--- config.mk ---
export PLATFORM = asap7
export DESIGN_NAME = nabp_processing_ring_control
export DESIGN_NICKNAME = d
export VERILOG_FILES = /design/src/rtl/nabp_processing_ring_control.sv
export SDC_FILE = /design/constraint.sdc
export NUM_CORES = 1
export LEC_CHECK = 0
export BUFFER_PORTS_ARGS = -buffer_cell BUFx4_ASAP7_75t_R
export CAP_MARGIN = 20
export CORE_MARGIN = 1
export CORE_UTILIZATION = 49
export CORNER = BC
export DETAILED_ROUTE_END_ITERATION = 8
export PLACE_DENSITY = 0.84
export SLEW_MARGIN = 40
export SYNTH_ARGS = -nofsm -noshare
export SYNTH_HDL_FRONTEND = slang
export SYNTH_SLANG_ARGS = --single-unit
export TNS_END_PERCENT = 20
--- constraint.sdc ---
# times in ps, capacitances in fF
create_clock -name clk -period 365 [get_ports clk]
set_input_delay 36.5 -clock clk [delete_from_list [all_inputs] [get_ports clk]]
set_output_delay 36.5 -clock clk [all_outputs]
set_load 5 [all_outputs]
--- src/rtl/nabp_processing_ring_control.sv ---
// nabp_processing_ring_control
// Sequences a ring of NUM_SLOTS processing swappables. One slot fills while the
// earlier slots finish shifting. Line iterations are issued per angle, angles are
// requested from the filtered RAM swap control, and the PE kick/reset and
// angle-setup strobes are generated.
// Optional macro NABP_RING_STALL_STATS_EN: enables the saturating stall_count
// counter; when undefined stall_count is tied to zero.
module nabp_processing_ring_control #(
    parameter int unsigned NUM_SLOTS      = 2,
    parameter int unsigned PARTITION_SIZE = 16,
    parameter int unsigned PTR_W          = (NUM_SLOTS > 2) ? $clog2(NUM_SLOTS) : 1,
    parameter int unsigned ITR_W          = (PARTITION_SIZE > 2) ? $clog2(PARTITION_SIZE) : 1
) (
    input  logic                 clk,
    input  logic                 reset,
    input  logic                 fr_has_next_angle,
    input  logic                 fr_next_angle_ack,
    output logic                 fr_next_angle,
    input  logic [NUM_SLOTS-1:0] sl_fill_done,
    input  logic [NUM_SLOTS-1:0] sl_idle,
    output logic [NUM_SLOTS-1:0] sl_start,
    output logic [NUM_SLOTS-1:0] sl_swap_ack,
    output logic [PTR_W-1:0]     fill_ptr,
    output logic [ITR_W-1:0]     line_itr,
    output logic                 angle_setup,
    output logic                 pe_reset,
    output logic                 pe_kick,
    output logic                 busy,
    output logic [31:0]          stall_count
);

    typedef enum logic [2:0] {
        StReady, StSetup1, StSetup2, StRun, StReq, StAngle1, StAngle2, StDrain
    } state_t;

    localparam logic [PTR_W-1:0]     LastPtr  = PTR_W'(NUM_SLOTS - 1);
    localparam logic [ITR_W-1:0]     LastItr  = ITR_W'(PARTITION_SIZE - 1);
    localparam logic [NUM_SLOTS-1:0] OneHot0  = NUM_SLOTS'(1);

    state_t           state_q, state_d;
    logic [PTR_W-1:0] ptr_q, ptr_d;
    logic [ITR_W-1:0] itr_q, itr_d;

    logic [PTR_W-1:0] next_ptr;
    logic [PTR_W-1:0] start_idx;
    logic             can_swap;
    logic             do_start, start_nxt, do_swap, req, setup, per;

    // Explicit wrap so non-power-of-2 rings never index a missing slot
    assign next_ptr = (ptr_q == LastPtr) ? '0 : ptr_q + PTR_W'(1);
    assign can_swap = sl_fill_done[ptr_q] & sl_idle[next_ptr];

    // Next-state decode and Mealy pulse requests
    always_comb begin
        state_d   = state_q;
        ptr_d     = ptr_q;
        itr_d     = itr_q;
        do_start  = 1'b0;
        start_nxt = 1'b0;
        do_swap   = 1'b0;
        req       = 1'b0;
        setup     = 1'b0;
        per       = 1'b0;
        case (state_q)
            StReady: begin
                req = fr_has_next_angle;
                if (fr_has_next_angle && fr_next_angle_ack) state_d = StSetup1;
            end
            // One cycle of LUT latency before the angle values are usable
            StSetup1: state_d = StSetup2;
            StSetup2: begin
                setup = 1'b1;
                itr_d = '0;
                if (sl_idle[ptr_q]) begin
                    do_start = 1'b1;
                    per      = 1'b1;
                    state_d  = StRun;
                end
            end
            StRun: begin
                if (can_swap) begin
                    if (itr_q != LastItr) begin
                        do_swap   = 1'b1;
                        do_start  = 1'b1;
                        start_nxt = 1'b1;
                        ptr_d     = next_ptr;
                        itr_d     = itr_q + ITR_W'(1);
                    end else if (fr_has_next_angle) begin
                        state_d = StReq;
                    end else begin
                        do_swap = 1'b1;
                        state_d = StDrain;
                    end
                end
            end
            // Slots hold fill_done until acked, so can_swap stays true through here
            StReq: begin
                req = 1'b1;
                if (!fr_has_next_angle) begin
                    do_swap = 1'b1;
                    state_d = StDrain;
                end else if (fr_next_angle_ack) begin
                    state_d = StAngle1;
                end
            end
            StAngle1: state_d = StAngle2;
            StAngle2: begin
                setup     = 1'b1;
                do_swap   = 1'b1;
                do_start  = 1'b1;
                start_nxt = 1'b1;
                ptr_d     = next_ptr;
                itr_d     = '0;
                state_d   = StRun;
            end
            StDrain: begin
                if (&sl_idle) state_d = StReady;
            end
            default: state_d = StReady;
        endcase
    end

    // State, fill pointer and line counter
    always_ff @(posedge clk) begin
        if (reset) begin
            state_q <= StReady;
            ptr_q   <= '0;
            itr_q   <= '0;
        end else begin
            state_q <= state_d;
            ptr_q   <= ptr_d;
            itr_q   <= itr_d;
        end
    end

    // Pulses are suppressed while reset is held
    assign start_idx     = start_nxt ? next_ptr : ptr_q;
    assign sl_start      = (do_start && !reset) ? (OneHot0 << start_idx) : '0;
    assign sl_swap_ack   = (do_swap && !reset) ? (OneHot0 << ptr_q) : '0;
    assign fr_next_angle = req && !reset;
    assign angle_setup   = setup && !reset;
    assign pe_reset      = per && !reset;
    assign pe_kick       = |sl_swap_ack;
    assign busy          = (state_q != StReady);
    assign fill_ptr      = ptr_q;
    assign line_itr      = itr_q;

`ifdef NABP_RING_STALL_STATS_EN
    logic [31:0] stall_q, stall_d;
    logic        stall_cyc;

    assign stall_cyc = (state_q == StRun) && sl_fill_done[ptr_q] && !sl_idle[next_ptr];

    // Saturating count of cycles the filled slot waits on a busy successor
    always_comb begin
        stall_d = stall_q;
        if (stall_cyc && (stall_q != '1)) stall_d = stall_q + 32'd1;
    end

    // Stall counter register
    always_ff @(posedge clk) begin
        if (reset) stall_q <= '0;
        else       stall_q <= stall_d;
    end

    assign stall_count = stall_q;
`else
    assign stall_count = '0;
`endif

endmodule

## Word level (Yosys, flattened, before mapping)

Cells that the tools add are included.

- Bitwise operators: 1
- Eq/ne operators: 15
- Magnitude comparators: 2
- Reductions and logical operators: 17
- Muxes and demuxes: 37
- Shifts and indexed selects: 2
- Add/sub/neg operators: 2

Operators with widths:

| kind | count |
|---|---|
| 3-bit case mux with 8 select lines | 1 |
| 3-bit two-way mux | 7 |
| 1-bit two-way mux | 18 |
| 3-bit equality test, second input constant | 4 |
| 2-bit inequality test, second input constant | 6 |
| 4-bit two-way mux | 2 |
| 4-bit case mux with 2 select lines | 1 |
| 3-bit by 2-bit equality test with 1-bit output, second input constant | 2 |
| 1-bit logical AND | 6 |
| 2-bit two-way mux | 3 |
| 1-bit case mux with 2 select lines | 3 |
| 1-bit case mux with 3 select lines | 2 |
| 3-bit AND reduction | 2 |
| 6-bit AND reduction | 1 |
| 4-bit by 1-bit adder with 4-bit output, second input constant | 1 |
| 1-bit by 2-bit < comparator with 1-bit output, second input constant | 2 |
| 4-bit inequality test, second input constant | 1 |
| 2-bit nonzero test | 2 |
| 2-bit OR reduction | 2 |
| 1-bit by 1-bit left shift with 2-bit output, first input constant | 2 |
| 3-bit by 1-bit equality test with 1-bit output, second input constant | 1 |
| 3-bit logical NOT | 1 |
| 3-bit inequality test, second input constant | 1 |
| 3-bit nonzero test | 1 |
| other kinds (4) | 4 |

- Bits of input ports: 8
- Flip-flop bits (word level): 8
- Output and inout bits: 46

## Logic depth before layout (Yosys ltp)

Gate-level depths: netlist of run 1.

- Depth in word-level cells: 10
- Depth in mapped cells: 7

## Worst setup path after synthesis of run 1

Ideal clock, no wire load.

- Path kind: flip-flop to output port
- From: register ptr_q, in the netlist fill_ptr
- To: output sl_swap_ack[0]
- Cell stages (with the launch flop): 8
- Arrival: 180.6 ps
- Required time: 328.5 ps
- Path buffers: 2
- Path slack: 147.9 ps
- Cell sequence: DFFHQNx1 > BUFx6f > AND2x4 > AO32x1 > BUFx6f > AO32x1 > AO22x2 > AND2x4

- Word-level cells in the longest chain between the ends: 9

Ends and longest elaborated chain:

| element | RTL line | source |
|---|---|---|
| start, declared | 41 | `logic [PTR_W-1:0] ptr_q, ptr_d;` |
| start signal, assigned | 131 | `ptr_q <= ptr_d;` |
| 1-bit adder | 50 | `assign next_ptr = (ptr_q == LastPtr) ? '0 : ptr_q + PTR_W'(1);` |
| 1-bit two-way mux | 50 |  |
| 1-bit two-way mux (implied by the code) (2 in series) | 51 | `assign can_swap = sl_fill_done[ptr_q] & sl_idle[next_ptr];` |
| 1-bit AND | 51 |  |
| 1-bit two-way mux | 81 | `if (can_swap) begin` |
| 1-bit case mux with 3 select lines | 64 | `case (state_q)` |
| 1-bit logical AND | 139 | `assign sl_swap_ack = (do_swap && !reset) ? (OneHot0 << ptr_q) : '0;` |
| 2-bit two-way mux * | 139 |  |
| end, declared | 22 | `output logic [NUM_SLOTS-1:0] sl_swap_ack,` |

Mark *: on every way between the ends. The rest lies on a longest branch, timed or not. The select of a mux whose other input is x is not followed.

## Worst setup path in the final report of run 1

Same ends and word-level chain as after synthesis.

==> results of run 1 <==
==> cell families after synthesis <==
family                    Yosys count
xor gates and xnor gates            1
buffers and inverters              50
DFF                                 8
other                               1
AOI/OAI and AO/OA                  24
and+or+nand+nor                    39
==> worst reg2reg max path, stage delays in order, from the launching register on <==
cell and delay [ps]:
DFFHQNx1 57, AND2x4 25, AO32x1 35, AO32x1 33
XNOR2x2 24, AND2x2 14
==> power breakdown <==
part	internal, W	switching, W
sequential	0.0000370	0.00000458
combinational	0.0000267	0.0000423
clock	0.0000110	0.0000112
total	0.0000747	0.0000581
==> stage by stage <==
| stage | power, W | cells |
|---|---|---|
| finish | 0.000133 | 176 |
| global route | 0.000137 | 176 |
| CTS | 0.000133 | 176 |
| detailed placement | 0.000111 | 173 |
| global placement | 0.000111 | 173 |
| floorplan | 0.000108 | 154 |
==> cell usage after synthesis, types with 2 or more instances <==
cell      number
AND3x1         9
OR3x1          2
DFFHQNx1       8
INVx1         11
BUFx2         36
AND4x1         2
OR4x1          6
AOI211x1       2
AND2x4         3
AOI21x1        3
NAND2x1        5
AND2x2         7
NOR2x1         4
AO21x1         8
BUFx6f         2
AO32x1         4
OA211x2        2
OA21x2         2
==> final cells by class <==
cell class	count	share of cell area
clock buffers	3	0.0153
multi-input cells	64	0.463
well taps	36	0.0732
inverters	12	0.0387
repair buffers	21	0.150
flip-flops and latches	8	0.163
tie cells	32	0.0977
==> final timing paths <==
kind | from | end | slack [ps]
hold / removal | reset | line_itr[3] | 24
setup reg to reg | fill_ptr | fill_ptr | 172
setup / recovery | fill_ptr | sl_swap_ack[0] | 89
hold reg to reg | line_itr[3] | line_itr[3] | 44
==> per-layer routing <==
layer | GRT usage | vias up | part of all wire
M7 | 0 | - | 0
M6 | 0 | 0 | 0
M5 | 0.0307 | 0 | 0.077
M4 | 0.0351 | 24 | 0.13
M3 | 0.0938 | 86 | 0.41
M2 | 0.125 | 476 | 0.38
M1 | - | 386 | -
==> state kept, by name, summed over array words and instances, names as in the netlist <==
signal,flops
state_q,3
fill_ptr,1
line_itr,4
==> summary.md, run 1 <==
| Metric | Value |
|---|---|
| Hold Vio Cnt, Final | `0` |
| Fin crit share | `0.757` |
| Max Clk Rate | `3620 MHz` |
| CP cell instances | `AND2x4 -> AO32x1 -> AO32x1 -> AO22x2 -> AND2x4 -> BUFx4` |
| First-pass GRT wire length | `372 um` |
| Cts hold-fix bufs | `0` |
| Worst hold margin | `roughly 24 ps` |
| Largest stage delay, worst path | `57 ps` |
| Synth top area share | `0.210` |
| CORE AREA | `24.1 um2` |
| Avg Inst Size Synth | `0.101 um2` |
| Status | `finished clean` |
| CP bufs+invs | `1` |
| PD cells | `9260 nW/um2` |
| Design Area, Final | `14.3 um2` |
| Clock sink count | `8` |
| Vias per cell | `5.52` |
| DIE HEIGHT | `7.05 um` |
| Top post-synthesis cells by area | `BUFx2 (21%), DFFHQNx1 (19%), AND3x1 (6.3%)` |
| Crit path required time | `329 ps` |
| Post-synth top area cell | `BUFx2` |
| Worst hold path class | `in2reg` |
| IO Count | `54` |
| CTS tree | `built` |
| Die area | `49.6 um2` |
| Post-synthesis cell count | `123` |
| Setup repair bufs after CTS | `0` |
| Tot GR Track Use | `0.0570` |
| Clock Tree Root | `BUFx2` |
| Hold depth | `2` |
| Crit path time final | `276 ps` |
| Reg2reg path depth | `5` |
| Post-DP HPWL | `190 um` |
| Worst-Margin Slew | `around 74 ps` |
| First-pass DRT Iterations | `2` |
| Setup Skew | `roughly 1.1 ps` |
| Via count | `972` |
| Synthesized-area fraction occupied by xor and xnor cells | `0.0129` |
| Slew margin rel. | `0.770` |
| Most common cell after layout, fill and taps aside | `TIELOx1` |
| M4 WL | `31 um` |
| Post-synthesis adder-cell area fraction | `0` |
| Levels on crit path | `6` |
| Total CTS buffers | `3` |
| Die Wd | `7.05 um` |
| DP Area | `14.1 um2` |
| Multi-input gate area | `6.63 um2` |
| Synth-to-Final Area Change | `14.8%` |
| Simple-gate share of the synthesized area | `0.303` |
| IO buf count | `21` |
| CTS H-tree lvls | `1` |
| CP max FO | `7` |
| Dominant synthesized flop cell | `DFFHQNx1` |
| Reg area | `2.33 um2` |
| Critical Path End Type | `output pin` |
| # setup viols final | `0` |
| Vias in the first global route | `~910` |
| # nets final | `150` |
| Most frequent cells in the layout | `TIELOx1 (32), BUFx4 (21), INVx1 (11), AND3x1 (9)` |
| Crit-path leading delay family | `compound AO/OA/AOI/OAI gates` |
| Final WS setup | `88.8 ps` |
| Sequential share of the synthesized area | `0.187` |
| N_diodes | `0` |
| Fin util | `0.594` |
| Row Count | `18` |
| RSZ-0062 raised after global routing | `false` |
| Drt initial violations | `16` |
| CTS max path bufs | `2` |
| M3 wire length | `95 um` |
| Clock Latency Late Sink | `28 ps` |
| Drt drc | `0` |
| Worst Path Class, Setup | `reg2out` |
| Largest family of logic cells by synthesized area | `simple AND/OR/NAND/NOR gates` |
| WL M2 | `90 um` |
| Final WL | `around 230 um` |
| GP Congestion | `0.507` |
| Ys async rst share | `0` |
| Pre-CTS setup slack | `roughly 120 ps` |
| Peak VDD IR | `~2400 uV` |
| Yosys warnings | `1` |
| Critical Path Slowest Stage Cell | `DFFHQNx1` |
| Yosys reg bits | `8` |
| Mapped Area | `12.5 um2` |
| Setup TNS | `0 ps` |
| Post-synthesis compound-gate area fraction | `0.216` |
| Wire per inst | `1.33 um` |
| Max-slew violations | `0` |
| Fillers | `139` |
| Reg clk slew, reported paths | `11 ps` |
| MaxCap Viol Count | `0` |
| Starting Density | `0.517` |
| Share of post-route cells with drive strength above 1 | `0.293` |
| Final antenna-violating net count | `0` |
| Synth cell types | `25` |
| Largest net degree at the start of global routing | `12` |
| Total gr overflow | `0` |
| CP arrival | `240 ps` |
| Cell leakage power | `8.45 nW` |
| Worst setup SP type | `flop` |
| Post-CTS Resized | `0` |
Power figures use the tool's default switching activity.
==> run 2: changes to the inputs <==
--- a/config.mk
+++ b/config.mk
@@ -8,10 +8,10 @@
 export BUFFER_PORTS_ARGS = -buffer_cell BUFx4_ASAP7_75t_R
 export CAP_MARGIN = 20
 export CORE_MARGIN = 1
-export CORE_UTILIZATION = 49
+export CORE_UTILIZATION = 46
 export CORNER = BC
 export DETAILED_ROUTE_END_ITERATION = 8
-export PLACE_DENSITY = 0.84
+export PLACE_DENSITY = 0.79
 export SLEW_MARGIN = 40
 export SYNTH_ARGS = -nofsm -noshare
 export SYNTH_HDL_FRONTEND = slang
==> constraint.sdc (replaced) <==
# times in ps, capacitances in fF
create_clock -name clk -period 255 [get_ports clk]
set_input_delay 25.5 -clock clk [delete_from_list [all_inputs] [get_ports clk]]
set_output_delay 25.5 -clock clk [all_outputs]
set_load 5 [all_outputs]
==> run 2 against run 1 <==
  * Via count rose by 3.4%
  * Non-clock buffer count rose by 5
  * Utilization fell by 0.062 points
  * Count of clock-buffer cells in the layout did not move
  * Combinational power rose by 54%
  * Worst setup slack got worse by 78 ps
  * Largest power group unchanged
  * Die area rose by 4.7%
  * Routed wire length rose by 2.1%
  * Sequential power rose by 35%
  * Largest cell class unchanged
  * Critical path depth rose by 1
  * Sequential share of layout area fell by 0.40 points
==> summary.md, run 2 (synthesis results as in run 1) <==
| Metric | Value |
|---|---|
| Fin util | `0.593 (-0.000617)` |
| Worst Path Class, Setup | `reg2out` |
| Largest net degree at the start of global routing | `12 (unchanged)` |
| IO buf count | `21 (unchanged)` |
| Drt drc | `0 (unchanged)` |
| Via count | `1005 (+3.4%)` |
| CTS H-tree lvls | `1 (unchanged)` |
| # nets final | `155 (+3.3%)` |
| Clock Tree Root | `BUFx2` |
| R2R Path End | `line_itr[2]` |
| Total Power | `0.000194 W (+46%)` |
| Max Clk Rate | `slightly above 4000 MHz` |
| Setup TNS | `0 ps (unchanged)` |
| First-pass GRT wire length | `391 um (+5.1%)` |
| N_diodes | `0 (unchanged)` |
| Hold_sp | `reset` |
| DIE HEIGHT | `7.21 um (+2.3%)` |
| Setup Skew | `1.80 ps (+0.672 ps)` |
| Slew margin rel. | `0.837 (+0.0668)` |
| Cts hold-fix bufs | `0 (unchanged)` |
| Most frequent cells in the layout | `TIELOx1 (32), BUFx4 (21), INVx1 (11), AND3x1 (9), AO21x1 (8)` |
| Most common cell after layout, fill and taps aside | `TIELOx1` |
| Worst-Margin Slew | `52.2 ps (-21.4 ps)` |
| Switching Share | `0.434 (-0.00390)` |
| Tot GR Track Use | `0.0564 (-0.000625)` |
| Max FFs per register | `4 (unchanged)` |
| Crit path required time | `230 ps (-99 ps)` |
| Vias per cell | `5.55 (+0.54%)` |
| Clock sink count | `8 (unchanged)` |
| Worst setup SP type | `flop` |
| RSZ-0062 raised after global routing | `false` |
| Crit path time final | `245 ps` |
| IO Count | `54 (unchanged)` |
| Pint | `0.000110 W (+47%)` |
| Row Count | `18 (unchanged)` |
| Hold endpoint | `line_itr[3]` |
| Vias in the first global route | `945 (+4.1%)` |
| Die area | `52.0 um2 (+4.7%)` |
| CP arrival | `219 ps (-21 ps)` |
| Critical Path End Type | `output pin` |
| Hold Vio Cnt, Final | `0 (unchanged)` |
| PD cells | `13100 nW/um2 (+42%)` |
| CTS max path bufs | `2 (unchanged)` |
| Clock Latency Late Sink | `28 ps (about the same)` |
| Reg clk slew, reported paths | `12 ps (about the same)` |
| Cell leakage power | `8.96 nW (+6.0%)` |
| Die Wd | `7.21 um (+2.3%)` |
| CP max FO | `7 (unchanged)` |
| Starting Density | `0.501 (-0.0163)` |
| Post-DP HPWL | `203 um (+6.8%)` |
| CTS tree | `built` |
| Hold depth | `2 (unchanged)` |
| Comb pwr share | `0.548 (+0.028)` |
| Final antenna-violating net count | `0 (unchanged)` |
| Peak VDD IR | `4130 uV (+70%)` |
| Final WL | `239 um (+2.1%)` |
| Reg2reg path depth | `7 (+2)` |
| Flop2flop setup slack | `62 ps (-110 ps)` |
| Worst hold path class | `in2reg` |
| Origin of the critical flop-to-flop path | `fill_ptr` |
| Share of post-route cells with drive strength above 1 | `0.324 (+0.0313)` |
| Total gr overflow | `0 (unchanged)` |
| GP Congestion | `0.465 (-8.2%)` |
| MaxCap Viol Count | `0 (unchanged)` |
| Wire per inst | `1.32 um (-0.68%)` |
| First-pass DRT Iterations | `2 (unchanged)` |
| Synth-to-Final Area Change | `18.5%` |
| Total CTS buffers | `3 (unchanged)` |
| Max-slew violations | `0 (unchanged)` |
| # setup viols final | `0 (unchanged)` |
| Flop pwr share | `0.290 (-0.023)` |
| NetSw | `0.0000840 W (+45%)` |
| Clk pwr share | `0.163 (-0.004)` |
| Drt initial violations | `30 (+14)` |
| Fin crit share | `0.959` |
| Status | `finished clean` |
| CORE AREA | `24.9 um2 (+3.3%)` |
## run 2: cell count changes in the layout (fill, tap and decap cells not counted)
cell,change
DFFHQNx1,-1
DFFHQNx2,+1
BUFx3,+5
## run 2: cell type report
| type | instances | area, um2 |
|---|---|---|
| fillers | 156 | 10.1 |
| inverters | 12 | 0.554 |
| well taps | 36 | 1.05 |
| multi-input cells | 64 | 6.63 |
| flip-flops and latches | 8 | 2.35 |
| repair buffers | 26 | 2.58 |
| tie cells | 32 | 1.40 |
| clock buffers | 3 | 0.219 |
## run 2: power groups by stage
stage / Clock, W / Combinational [W] / Sequential [W]
floorplan: 0 / 0.0000982 / 0.0000566
finish: 0.0000316 / 0.000106 / 0.0000561
global route: 0.0000335 / 0.000110 / 0.0000564
CTS: 0.0000322 / 0.000105 / 0.0000562
detailed placement: 0 / 0.000104 / 0.0000575
global placement: 0 / 0.000104 / 0.0000575
## run 2: worst max path at each step
stage	from	endpoint
3_3_place_gp	fill_ptr	sl_swap_ack[0]
4_1_cts	fill_ptr	sl_swap_ack[0]
6_report	fill_ptr	sl_swap_ack[0]
3_5_place_dp	fill_ptr	sl_swap_ack[0]
5_1_grt	fill_ptr	sl_swap_ack[0]
2_1_floorplan	fill_ptr	sl_swap_ack[0]
## run 2: per-stage QoR
stage / hold WS (ps) / instances / setup WS (ps) / cell area, um2
floorplan: 38.9 / 154 / 48.9 / 13.8
global placement: 41.9 / 176 / 34.5 / 14.4
detailed placement: 41.9 / 176 / 30.8 / 14.4
CTS: 11.1 / 179 / 3.63 / 14.6
global route: 11.0 / 181 / 3.72 / 14.8
finish: 11.3 / 181 / 10.5 / 14.8
## run 2: critical path: stages (launching register included)
cell and delay [ps]:
DFFHQNx2 55, AND2x4 20, AO32x1 24, BUFx3 15, AO22x1 19, AO22x2 22
AND2x4 14, BUFx4 21
## run 2: layer usage
| metal | routed length [um] | vias to the layer above | track usage | share of wire |
|---|---|---|---|---|
| M1 | - | 396 | - | - |
| M7 | 0 | - | 0 | 0 |
| M4 | 29 | 33 | 0.0303 | 0.12 |
| M3 | 110 | 75 | 0.106 | 0.46 |
| M2 | 77 | 501 | 0.110 | 0.32 |
| M6 | 0 | 0 | 0 | 0 |
| M5 | 22 | 0 | 0.0327 | 0.092 |
## run 2: repair_timing
item,4_1_cts,5_1_grt
setup endpoints to repair,2,2
gates cloned,0,0
setup buffers,0,2
resized for setup,1,0
pin swaps,0,1
==> run 3: changes to the inputs <==
--- a/config.mk
+++ b/config.mk
@@ -5,13 +5,14 @@
 export SDC_FILE = /design/constraint.sdc
 export NUM_CORES = 1
 export LEC_CHECK = 0
-export BUFFER_PORTS_ARGS = -buffer_cell BUFx4_ASAP7_75t_R
+export BUFFER_PORTS_ARGS = -buffer_cell BUFx2_ASAP7_75t_R
 export CAP_MARGIN = 20
-export CORE_MARGIN = 1
+export CORE_MARGIN = 1.2
 export CORE_UTILIZATION = 46
 export CORNER = BC
 export DETAILED_ROUTE_END_ITERATION = 8
 export PLACE_DENSITY = 0.79
+export SETUP_SLACK_MARGIN = 30.0
 export SLEW_MARGIN = 40
 export SYNTH_ARGS = -nofsm -noshare
 export SYNTH_HDL_FRONTEND = slang
==> run 3 against run 2 <==
  * Final area is 1.4% higher
  * Worst hold slack worse by 0.91 ps
  * Utilization increased by 0.82 points
  * Die area grew 11%
  * Final cell count rose by 3.9%
  * Critical path depth unchanged
  * Sequential share of layout area is 0.076 points higher
  * Combinational power about the same
==> summary.md, run 3 (synthesis results as in run 1) <==
| Metric | Value |
|---|---|
| Worst hold path class | `in2reg` |
| Tot GR Track Use | `0.0549 (-0.00150)` |
| Critical Path End Type | `output pin` |
| Vias per cell | `5.62 (+1.2%)` |
| # setup viols final | `0 (unchanged)` |
| # nets final | `162 (+4.5%)` |
| Multi-input gate area | `6.63 um2 (unchanged)` |
| Layout Cells excl Fill | `188 (+3.9%)` |
| Die Wd | `7.61 um (+5.5%)` |
| Critical Path Slowest Stage Cell | `DFFHQNx2` |
| CP max FO | `3 (-4)` |
| M4 Track Usage GR | `0.0169 (-0.0134)` |
| First-pass GRT wire length | `421 um (+7.7%)` |
| Status | `finished clean` |
| Worst Path Class, Setup | `reg2out` |
| Slew margin rel. | `0.834 (-0.00321)` |
| PD cells | `12900 nW/um2 (-1.9%)` |
| MaxCap Viol Count | `0 (unchanged)` |
| N_diodes | `0 (unchanged)` |
| Most common cell after layout, fill and taps aside | `TIELOx1` |
| Max FFs per register | `4 (unchanged)` |
| Synth-to-Final Area Change | `20.1%` |
| Hold Vio Cnt, Final | `0 (unchanged)` |
| Final antenna-violating net count | `0 (unchanged)` |
| Worst-Margin Slew | `53.2 ps (+1.03 ps)` |
| Fin crit share | `0.886 (-0.0731)` |
| CTS H-tree lvls | `1 (unchanged)` |
| Reg clk slew, reported paths | `11 ps (about the same)` |
| Drt initial violations | `37 (+23%)` |
| Worst hold margin | `10.4 ps (-0.910 ps)` |
| Cts hold-fix bufs | `0 (unchanged)` |
| Placed cells | `176 (unchanged)` |
| GRT Max-Usage Layer | `M2` |
| Crit path time final | `226 ps (-18.6 ps)` |
| IO Count | `54 (unchanged)` |
| Critical Path Most Common Cell | `AND2x4` |
| CP arrival | `200 ps (-19 ps)` |
| Row Count | `18 (unchanged)` |
| Wire per inst | `1.40 um (+5.9%)` |
| Share of post-route cells with drive strength above 1 | `0.382 (+0.0574)` |
| GR Util M2 | `0.117 (+0.00742)` |
| CTS max path bufs | `2 (unchanged)` |
| CORE AREA | `24.9 um2 (unchanged)` |
| Starting Density | `0.501 (unchanged)` |
| Clock Tree Root | `BUFx2` |
| Max-slew violations | `0 (unchanged)` |
| RSZ-0062 raised after global routing | `true` |
| Crit path required time | `230 ps (about the same)` |
| Drt drc | `0 (unchanged)` |
| Worst setup SP type | `flop` |
| Total gr overflow | `0 (unchanged)` |
| Clock sink count | `8 (unchanged)` |
| Clock Latency Late Sink | `28 ps (about the same)` |
| Setup Skew | `1.20 ps (-0.591 ps)` |
| Total CTS buffers | `3 (unchanged)` |
| Post-DP HPWL | `213 um (+4.9%)` |
| Max Clk Rate | `4430 MHz (+8.3%)` |
| IO buf count | `21 (unchanged)` |
| Die area | `57.9 um2 (+11%)` |
| Largest net degree at the start of global routing | `12 (unchanged)` |
| GP Congestion | `0.470 (+1.1%)` |
| DIE HEIGHT | `7.61 um (+5.5%)` |
| CTS tree | `built` |
| Fillers | `151 (-3.2%)` |
| Cell leakage power | `9.74 nW (+8.7%)` |
| CP cell instances | `AND2x4 -> AO32x1 -> BUFx3 -> AO22x1 -> AO22x2 -> AND2x4 -> BUFx6f` |
| Largest stage delay, worst path | `48 ps (-7 ps)` |
| Most frequent cells in the layout | `TIELOx1 (32), BUFx2 (22), BUFx3 (12), INVx1 (10), AND3x1 (9)` |
| Via count | `1056 (+5.1%)` |
| Reg area | `2.39 um2 (+1.9%)` |
| Peak VDD IR | `4280 uV (+3.7%)` |
| GRT M3 Usage | `0.0990 (-0.00722)` |
| Setup TNS | `0 ps (unchanged)` |
| First-pass DRT Iterations | `3 (+1)` |
| Final WL | `263 um (+10%)` |
| Vias in the first global route | `973 (+3.0%)` |
run 3: cell types whose count changed in the layout (fill, tap and decap cells not counted):
cell / delta
BUFx2: +19
BUFx4: -21
BUFx6f: +2
BUFx3: +7
INVx1: -1
DFFHQNx2: +3
DFFHQNx1: -3
INVx2: +1
run 3: timing repair:
action | CTS | global route
pin swaps | 3 | 0
setup buffers | 3 | 6
cloned | 0 | 0
gates resized for setup | 9 | 2
endpoints found under the setup margin | 5 | 4
run 3: metal layers:
layer | vias to the layer above | wire, um
M1 | 410 | -
M2 | 528 | 87
M3 | 88 | 116
M4 | 30 | 34
M5 | 0 | 25
M6 | 0 | 0
M7 | - | 0
run 3: critical path, delay by kind of cell, from the launching register on:
family                 cells  cell delay, ps
flip-flops                 1              48
AO/OA/AOI/OAI              3              63
buffers and inverters      2              27
AND/OR/NAND/NOR            2              32
run 3: path summary, 6_finish.rpt:
path               start        endpoint  slack, ps  cells past startpoint
max             fill_ptr  sl_swap_ack[1]         29                      7
min                reset     line_itr[3]         10                      2
max reg2reg     fill_ptr     line_itr[2]         71                      7
min reg2reg  line_itr[3]     line_itr[3]         44                      1
run 3: power breakdown:
part           switching [W]  internal (W)
clock network      0.0000161     0.0000158
registers         0.00000359     0.0000530
logic              0.0000657     0.0000386
total              0.0000854      0.000107
run 3: final cells by class:
cell class                 count  area share
clock buffer                   3      0.0146
inverter                      12      0.0379
multi-input combinational     64       0.443
sequential                     8       0.160
tap                           36      0.0700
tie                           32      0.0934
timing repair buffer          33       0.182
run 3: metrics by stage:
step	power, W	worst slack (ps)	utilization	instance area, um2
after floorplan	0.000155	48.9	-	13.8
after global placement	0.000157	36.8	0.552	13.8
after detailed placement	0.000157	33.8	0.552	13.8
after CTS	0.000190	27.2	0.579	14.4
after global routing	0.000200	24.1	0.601	15.0
final	0.000193	29.1	0.601	15.0
